**src/rtl/car_park_pkg.sv**
```systemverilog
// Shared encodings and the sensor-sequence decoder for the car park monitor.
package car_park_pkg;

  // FSM state encoding
  localparam logic [2:0] ST_IDLE = 3'd0;
  localparam logic [2:0] ST_EN1  = 3'd1;
  localparam logic [2:0] ST_EN2  = 3'd2;
  localparam logic [2:0] ST_EN3  = 3'd3;
  localparam logic [2:0] ST_EX1  = 3'd4;
  localparam logic [2:0] ST_EX2  = 3'd5;
  localparam logic [2:0] ST_EX3  = 3'd6;

  // Sensor pair {a, b}, 1 = beam blocked
  localparam logic [1:0] S_CLEAR = 2'b00;
  localparam logic [1:0] S_OUTER = 2'b10;
  localparam logic [1:0] S_BOTH  = 2'b11;
  localparam logic [1:0] S_INNER = 2'b01;

  typedef enum logic [2:0] {
    IDLE = ST_IDLE,
    EN1  = ST_EN1,
    EN2  = ST_EN2,
    EN3  = ST_EN3,
    EX1  = ST_EX1,
    EX2  = ST_EX2,
    EX3  = ST_EX3
  } state_t;

  // One decoder step: next state plus the event it raises
  typedef struct packed {
    state_t nxt;
    logic   inc;
    logic   dec;
    logic   err;
  } step_t;

  // Entry walks 10 -> 11 -> 01 -> 00, exit walks the mirror image.
  // Own value holds, next value advances, previous value backs up;
  // anything else is an illegal jump and drops back to IDLE with err.
  function automatic step_t fsm_step(state_t st, logic [1:0] s);
    step_t r;
    r.nxt = IDLE;
    r.inc = 1'b0;
    r.dec = 1'b0;
    r.err = 1'b0;
    case (st)
      IDLE: begin
        case (s)
          S_OUTER: r.nxt = EN1;
          S_INNER: r.nxt = EX1;
          S_BOTH:  r.err = 1'b1;
          default: r.nxt = IDLE;
        endcase
      end
      EN1: begin
        case (s)
          S_OUTER: r.nxt = EN1;
          S_BOTH:  r.nxt = EN2;
          S_CLEAR: r.nxt = IDLE;
          default: r.err = 1'b1;
        endcase
      end
      EN2: begin
        case (s)
          S_BOTH:  r.nxt = EN2;
          S_INNER: r.nxt = EN3;
          S_OUTER: r.nxt = EN1;
          default: r.err = 1'b1;
        endcase
      end
      EN3: begin
        case (s)
          S_INNER: r.nxt = EN3;
          S_CLEAR: r.inc = 1'b1;
          S_BOTH:  r.nxt = EN2;
          default: r.err = 1'b1;
        endcase
      end
      EX1: begin
        case (s)
          S_INNER: r.nxt = EX1;
          S_BOTH:  r.nxt = EX2;
          S_CLEAR: r.nxt = IDLE;
          default: r.err = 1'b1;
        endcase
      end
      EX2: begin
        case (s)
          S_BOTH:  r.nxt = EX2;
          S_OUTER: r.nxt = EX3;
          S_INNER: r.nxt = EX1;
          default: r.err = 1'b1;
        endcase
      end
      EX3: begin
        case (s)
          S_OUTER: r.nxt = EX3;
          S_CLEAR: r.dec = 1'b1;
          S_BOTH:  r.nxt = EX2;
          default: r.err = 1'b1;
        endcase
      end
      default: r.nxt = IDLE;
    endcase
    return r;
  endfunction

endpackage

```
**src/rtl/sensor_sync.sv**
```systemverilog
// N-flop, 1-bit synchroniser for an asynchronous photo-sensor input.
module sensor_sync #(
  parameter int N = 2
) (
  input  logic clk,
  input  logic rst_n,
  input  logic d,
  output logic q
);

  logic [N-1:0] sr;

  generate
    if (N == 1) begin : g_single
      // Single capture flop
      always_ff @(posedge clk or negedge rst_n) begin
        // NOTE: clocked state uses non-blocking assignments so every flop samples pre-edge values.
        if (!rst_n) sr <= 1'b0;
        else        sr <= d;
      end
    end else begin : g_chain
      // Shift chain, oldest sample at the top bit
      always_ff @(posedge clk or negedge rst_n) begin
        if (!rst_n) sr <= '0;
        else        sr <= {sr[N-2:0], d};
      end
    end
  endgenerate

  assign q = sr[N-1];

endmodule

```
**src/rtl/car_park_monitor.sv**
```systemverilog
// Car park gate monitor: decodes a/b sensor sequences into entry/exit
// events and keeps a saturating occupancy count with status flags.
module car_park_monitor
  import car_park_pkg::*;
#(
  parameter int CAPACITY    = 15,
  parameter int COUNT_W     = 4,
  parameter int SYNC_STAGES = 2
) (
  input  logic               clk,
  input  logic               reset,
  input  logic               a,
  input  logic               b,
  output logic               inc,
  output logic               dec,
  output logic [COUNT_W-1:0] count,
  output logic               full,
  output logic               empty,
  output logic               overflow,
  output logic               underflow,
  output logic               err
);

  localparam logic [COUNT_W-1:0] CAP = COUNT_W'(CAPACITY);

  logic               a_s, b_s;
  state_t             state;
  step_t              step;
  logic [COUNT_W-1:0] cnt_nxt;
  logic               ovf_nxt, unf_nxt;

  sensor_sync #(.N(SYNC_STAGES)) u_sync_a (
    .clk   (clk),
    .rst_n (reset),
    .d     (a),
    .q     (a_s)
  );

  sensor_sync #(.N(SYNC_STAGES)) u_sync_b (
    .clk   (clk),
    .rst_n (reset),
    .d     (b),
    .q     (b_s)
  );

  // Decode the synchronised sensor pair against the current state
  always_comb begin
    step = fsm_step(state, {a_s, b_s});
  end

  // Saturating next count; overflow/underflow replace the wrap
  always_comb begin
    // NOTE: defaults first so no path leaves a variable unassigned (no latch).
    cnt_nxt = count;
    ovf_nxt = 1'b0;
    unf_nxt = 1'b0;
    if (step.inc) begin
      if (count == CAP) ovf_nxt = 1'b1;
      else              cnt_nxt = count + 1'b1;
    end else if (step.dec) begin
      if (count == '0)  unf_nxt = 1'b1;
      else              cnt_nxt = count - 1'b1;
    end
  end

  // Sequence FSM with registered event pulses
  always_ff @(posedge clk or negedge reset) begin
    if (!reset) begin
      state <= IDLE;
      inc   <= 1'b0;
      dec   <= 1'b0;
      err   <= 1'b0;
    end else begin
      state <= step.nxt;
      inc   <= step.inc;
      dec   <= step.dec;
      err   <= step.err;
    end
  end

  // Occupancy counter and flags, updated on the same edge as the pulses
  always_ff @(posedge clk or negedge reset) begin
    if (!reset) begin
      count     <= '0;
      full      <= 1'b0;
      empty     <= 1'b1;
      overflow  <= 1'b0;
      underflow <= 1'b0;
    end else begin
      count     <= cnt_nxt;
      full      <= (cnt_nxt == CAP);
      empty     <= (cnt_nxt == '0);
      overflow  <= ovf_nxt;
      underflow <= unf_nxt;
    end
  end

endmodule
```
**config.mk**
```make
export PLATFORM = asap7
export DESIGN_NAME = car_park_monitor
export DESIGN_NICKNAME = d
export VERILOG_FILES = /design/src/rtl/car_park_pkg.sv /design/src/rtl/sensor_sync.sv /design/src/rtl/car_park_monitor.sv
export SDC_FILE = /design/constraint.sdc
export NUM_CORES = 1
export LEC_CHECK = 0
export ABC_AREA = 1
export BUFFER_PORTS_ARGS = -buffer_cell BUFx2_ASAP7_75t_R
export CAP_MARGIN = 25
export CORE_MARGIN = 0.75
export CORE_UTILIZATION = 35
export CORNER = TC
export CTS_CLUSTER_SIZE = 28
export DETAILED_ROUTE_END_ITERATION = 16
export PLACE_DENSITY = 0.65
export SLEW_MARGIN = 20
export SYNTH_ARGS = -nofsm -noshare
export SYNTH_HDL_FRONTEND = slang
export SYNTH_SLANG_ARGS = --single-unit
```
**constraint.sdc**
```tcl
# times in ps, capacitances in fF
create_clock -name clk -period 552 [get_ports clk]
set_input_delay 55.2 -clock clk [delete_from_list [all_inputs] [get_ports clk]]
set_output_delay 55.2 -clock clk [all_outputs]
set_load 5 [all_outputs]
```
# Word level (Yosys, flattened, before mapping)
# Index checks and enable logic that the tools add are counted.
classes:
  reduce_logical: 10
  add_sub_neg: 2
  eq_ne: 11
  muxes: 25
ops:
  columns: ["operator", "count"]
  rows:
  - ["one-hot mux 3 bit (7 select lines)", 1]
  - ["one-hot mux 3 bit (2 select lines)", 3]
  - ["2-to-1 mux 4 bit", 4]
  - ["2-to-1 mux 1 bit", 12]
  - ["== test 3 bit (second input constant)", 3]
  - ["one-hot mux 3 bit (3 select lines)", 1]
  - ["OR reduction 3 bit", 3]
  - ["== test 4 bit (second input constant)", 2]
  - ["logical NOT 4 bit", 2]
  - ["one-hot mux 2 bit (2 select lines)", 2]
  - ["== test 3 x 2 -> 1 bit (second input constant)", 2]
  - ["one-hot mux 2 bit (3 select lines)", 1]
  - ["OR reduction 2 bit", 3]
  - ["adder 4 x 1 -> 4 bit (second input constant)", 1]
  - ["== test 2 bit (second input constant)", 2]
  - ["one-hot mux 1 bit (4 select lines)", 1]
  - ["subtractor 4 x 1 -> 4 bit (second input constant)", 1]
  - ["== test 3 x 1 -> 1 bit (second input constant)", 1]
  - ["logical NOT 3 bit", 1]
  - ["== test 2 x 1 -> 1 bit (second input constant)", 1]
  - ["logical NOT 2 bit", 1]
totals:
  in_bits: 4
  out_inout_bits: 11
  regBits: 18

# Longest topological paths before layout
depth:
  depth_word: 6
  depth_mapped: 9
  depth_no_buf: 8

# Hierarchy
# Synthesis repeated with hierarchy kept, for this count alone.
hier_totals:
  hier_cells: 132
  area_unflattened_um2: 17.977
modules_own_cells:
  columns: ["module", "n_inst", "seq_area_each_um2", "cells_per_inst", "area_each_um2"]
  rows:
  - ["car_park_monitor", 1, 5.307, 122, 16.082]
  - ["sensor_sync", 2, 0.758, 5, 0.948]

# Least setup slack after synthesis
# Ideal clock, no wire load.
synth_timing:
  path_kind: "register to register"
  from: "register state[0]"
  to: "register empty"
  n_path_buf: 0
  period_less_slack_ps: 252.7
  slack_ps: 299.3
  required_ps: 532.3
  stages_incl_launch_ff: 8
  setup_ps: 19.7
  t_arrival_ps: 233.0
  path_cell_list: "DFFASRHQNx1 -> NOR2x2 -> NAND2x2 -> NOR2x2 -> AND2x2 -> AOI21x1 -> NAND2x2 -> NOR2x2"
synth_lines:
  columns: ["element", "line", "rtl"]
  rows:
  - ["start: declaration", "car_park_monitor.sv:27", "state_t state;"]
  - ["start signal: assignment", "car_park_monitor.sv:74", "state <= step.nxt;"]
  - ["end signal: assignment", "car_park_monitor.sv:92", "empty <= (cnt_nxt == '0);"]
  - ["end: declaration", "car_park_monitor.sv:18", "output logic empty,"]

# Worst setup path in the final report
layout_timing:
  from: "register state[2]"
  to: "register full"
layout_between:
  elab_chain_cells: 5
  word_cells_on_any_way: 7
  classes_between: "eq/ne: 3; mux: 4"
layout_rtl:
  columns: ["element", "line", "rtl"]
  rows:
  - ["== test 3 bit", "car_park_pkg.sv:46", "case (st)"]
  - ["2-to-1 mux 1 bit", "car_park_pkg.sv:46", null]
  - ["2-to-1 mux 4 bit", "car_park_monitor.sv:60", "end else if (step.dec) begin"]
  - ["2-to-1 mux 4 bit *", "car_park_monitor.sv:57", "if (step.inc) begin"]
  - ["named net cnt_nxt[3]", "car_park_monitor.sv:29", "logic [COUNT_W-1:0] cnt_nxt;"]
  - ["== test 4 bit *", "car_park_monitor.sv:91", "full <= (cnt_nxt == CAP);"]
  - ["end signal: assignment", "car_park_monitor.sv:91", null]
  - ["end: declaration", "car_park_monitor.sv:17", "output logic full,"]
# Mark *: on every way through the listed nets, which the timed path passes. The rest lies on a longest branch.

==> summary.txt <==
maximum VDD drop -> 0.001307 V
total negative slack for setup checks -> 0 ps
Warnings, synthesis -> 1
maximum fanout along the worst path -> 8
Synth Cell Area -> 18.55 um^2
Clock Sink Count -> 18
portion of the post-synthesis area used by sequential elements -> 36.79%
effective utilization at floorplan -> 36.51%
maximum number of pins on one net before global-route repair -> 19
number of DRC violations after detailed-routing iteration 0 -> 28
RSZ-0062 raised after global routing -> no
critical path data required time -> 581 ps
Placed Cells -> 211
first-pass detailed-route iteration total -> 2
number of diodes added for antenna fixing -> 0
port buffer count -> 14
worst setup skew after layout -> 3.539 ps
Worst Hold Class -> in -> reg
post-synthesis area per instance -> 0.1384 um^2
CP startpoint kind -> flop
post-CTS clock slew at the launch and capture registers of the worst setup and hold paths -> 29 ps
transition at the pin with the smallest max-transition slack -> 108.8 ps
buffer cell driving the clock tree root -> BUFx2_ASAP7_75t_R
TritonCTS clock tree -> built
endpoint arrival time on the critical path -> 317 ps
FF+latch count, synth -> 18
highest clock rate -> 3471 MHz
sum of buffers and inverters on the critical path -> 0
total of endpoints with negative setup slack in the final report -> 0
placed wire-length estimate after detailed placement -> 241.2 um
io pins -> 15
final critical path time including I/O delays and setup -> 288.1 ps
share of final-layout standard cells stronger than drive strength 1 -> 27.61%
antenna violation net count after detailed routing -> 0
post-detailed-route wirelength per cell -> 1.358 um
Power per Cell Area -> 7419 mW/mm^2
final routed DRC violation total -> 0
type of the setup path with the least slack -> reg -> reg
async set or reset register ratio after synthesis -> 100.0%
Post-CTS Setup Inserts -> 0
peak per-stage delay on the critical path -> 105 ps
share of the cycle needed by the critical path after routing -> 52.19%
first-pass GRT wire length -> 513 um
Fin. Hold Viols -> 0
most used cell, CP -> NOR2x2_ASAP7_75t_R
total CTS buffers -> 3
CTS hold repair buffers -> 0
core area -> 50.80 um^2
CP cell instances -> NOR3x1 > NAND2x2 > NOR2x1 > NOR2x2 > OAI21x1 > NOR2x2
full die area -> 77.07 um^2
Die X -> 8.779 um
via count of the first global-routing pass -> 1,160
buffers from clock root to sink, at most -> 2
area growth from synthesis to layout -> 16.19%
commonest register cell after synthesis -> DFFASRHQNx1_ASAP7_75t_R
number of maximum-capacitance constraint violations -> 0
post-route insts no fill -> 215
outcome -> finished, final reports clean
static leakage -> 14.07 nW
clock latency of the later-clocked register in the worst-skew pair -> 45 ps
Synth Instances -> 134
category of the worst setup path capture point -> flop
category of cells accounting for the largest share of critical-path delay -> simple AND/OR/NAND/NOR gates
total congestion overflow -> 0
Die Height -> 8.779 um
unique cell type count in the Yosys netlist -> 30
Final Wtd Congestion -> 0.4922
slowest CP cell -> DFFASRHQNx1_ASAP7_75t_R
final count of pins violating max slew -> 0
average vias per placed instance -> 5.321
H-tree depth -> 1
total wirelength of the detailed-routed design -> 292 um
Tot GR Track Use -> 5.227%
routed vias -> 1,144
standard-cell rows -> 26
final-stage net count -> 168
Resize count post-CTS -> 0
relative slew slack -> 66.00%
-- flip-flops by register name (all words and copies together), names as in the netlist --
signal,count
underflow,1
u_sync_a.sr,2
count,4
overflow,1
inc,1
err,1
dec,1
u_sync_b.sr,2
state,3
empty,1
full,1
-- metal layers --
metal | share of wire [%] | global-route usage, % | vias to the layer above | routed length, um
M7 | 0 | 0 | - | 0
M6 | 0 | 0 | 0 | 0
M5 | 2.7 | 2.029 | 0 | 8
M4 | 9.2 | 1.342 | 7 | 27
M3 | 46 | 9.719 | 57 | 135
M2 | 41 | 12.43 | 621 | 120
M1 | - | - | 459 | -
-- cells in the final DEF (no fill, tap or decap), drive strengths merged --
cell,n
AOI21,13
XNOR2,1
OR3,1
NAND2,15
AOI211,1
OA211,2
TIEHI,18
AO31,1
OA21,1
NOR3,3
BUF,18
AND2,3
AO32,1
OAI21,11
NOR2,20
NAND3,1
AND3,4
DFFASRHQN,18
AO21,3
INV,24
XOR2,3
AO22,1
-- area by class of cell --
class                      instances  area (um^2)
fill                             253        29.25
multi-input combinational         85        9.871
sequential                        18        6.823
tap                               52        1.516
inverter                          24        1.137
timing repair buffer              14        1.021
tie                               18       0.7873
clock buffer                       4       0.3937
-- cell usage after synthesis (all sizes together), types with 2 or more instances --
cell type	instances	area, um^2
INV	24	1.137
NOR2	20	2.041
DFFASRHQN	18	6.823
NAND2	15	1.604
AOI21	13	1.516
OAI21	11	1.283
BUF	6	0.6707
AND3	4	0.3499
AND2	3	0.3208
AO21	3	0.2624
NOR3	3	0.6124
XOR2	3	0.4811
OA211	2	0.2333
-- power breakdown --
group / total [mW] / internal, mW / switching [mW]
clock network: 0.0231 / 0.0117 / 0.0114
logic: 0.0832 / 0.0313 / 0.0519
registers: 0.0536 / 0.0376 / 0.0160
-- cells by family after synthesis --
logic type      share of synthesized area (%)
flops                                   36.79
compound gates                          21.86
other cells                            0.2358
xor+xnor                                3.459
simple gates                            27.91
buf+inv                                 9.748
-- worst paths after layout --
kind / start / end / slack [ps] / cells past startpoint
min in group asynchronous: reset / dec$_DFF_PN0_ / 13 / 1
worst min-delay path: b / u_sync_b.sr[0]$_DFF_PN0_ / 7 / 1
worst max register to register: state[2]$_DFF_PN0_ / full$_DFF_PN0_ / 264 / 6
worst min register to register: u_sync_a.sr[0]$_DFF_PN0_ / u_sync_a.sr[1]$_DFF_PN0_ / 46 / 1
worst max-delay path: state[2]$_DFF_PN0_ / full$_DFF_PN0_ / 264 / 6
max in group asynchronous: reset / empty$_DFF_PN1_ / 493 / 1
-- stage by stage --
step	hold WS, ps	cell area (um^2)	power, mW	setup WS (ps)	util, %
3_3_place_gp	48.15	21.16	0.1375	267.4	41.65
3_5_place_dp	47.68	21.16	0.1383	266.1	41.65
4_1_cts	5.511	21.55	0.1611	261.1	42.42
5_1_grt	2.642	21.55	0.1676	249.2	42.42
6_report	7.413	21.55	0.1599	263.9	42.42
2_1_floorplan	28.53	19.29	0.1312	299.3	-
Note: power is estimated with default switching activity, not from simulation.
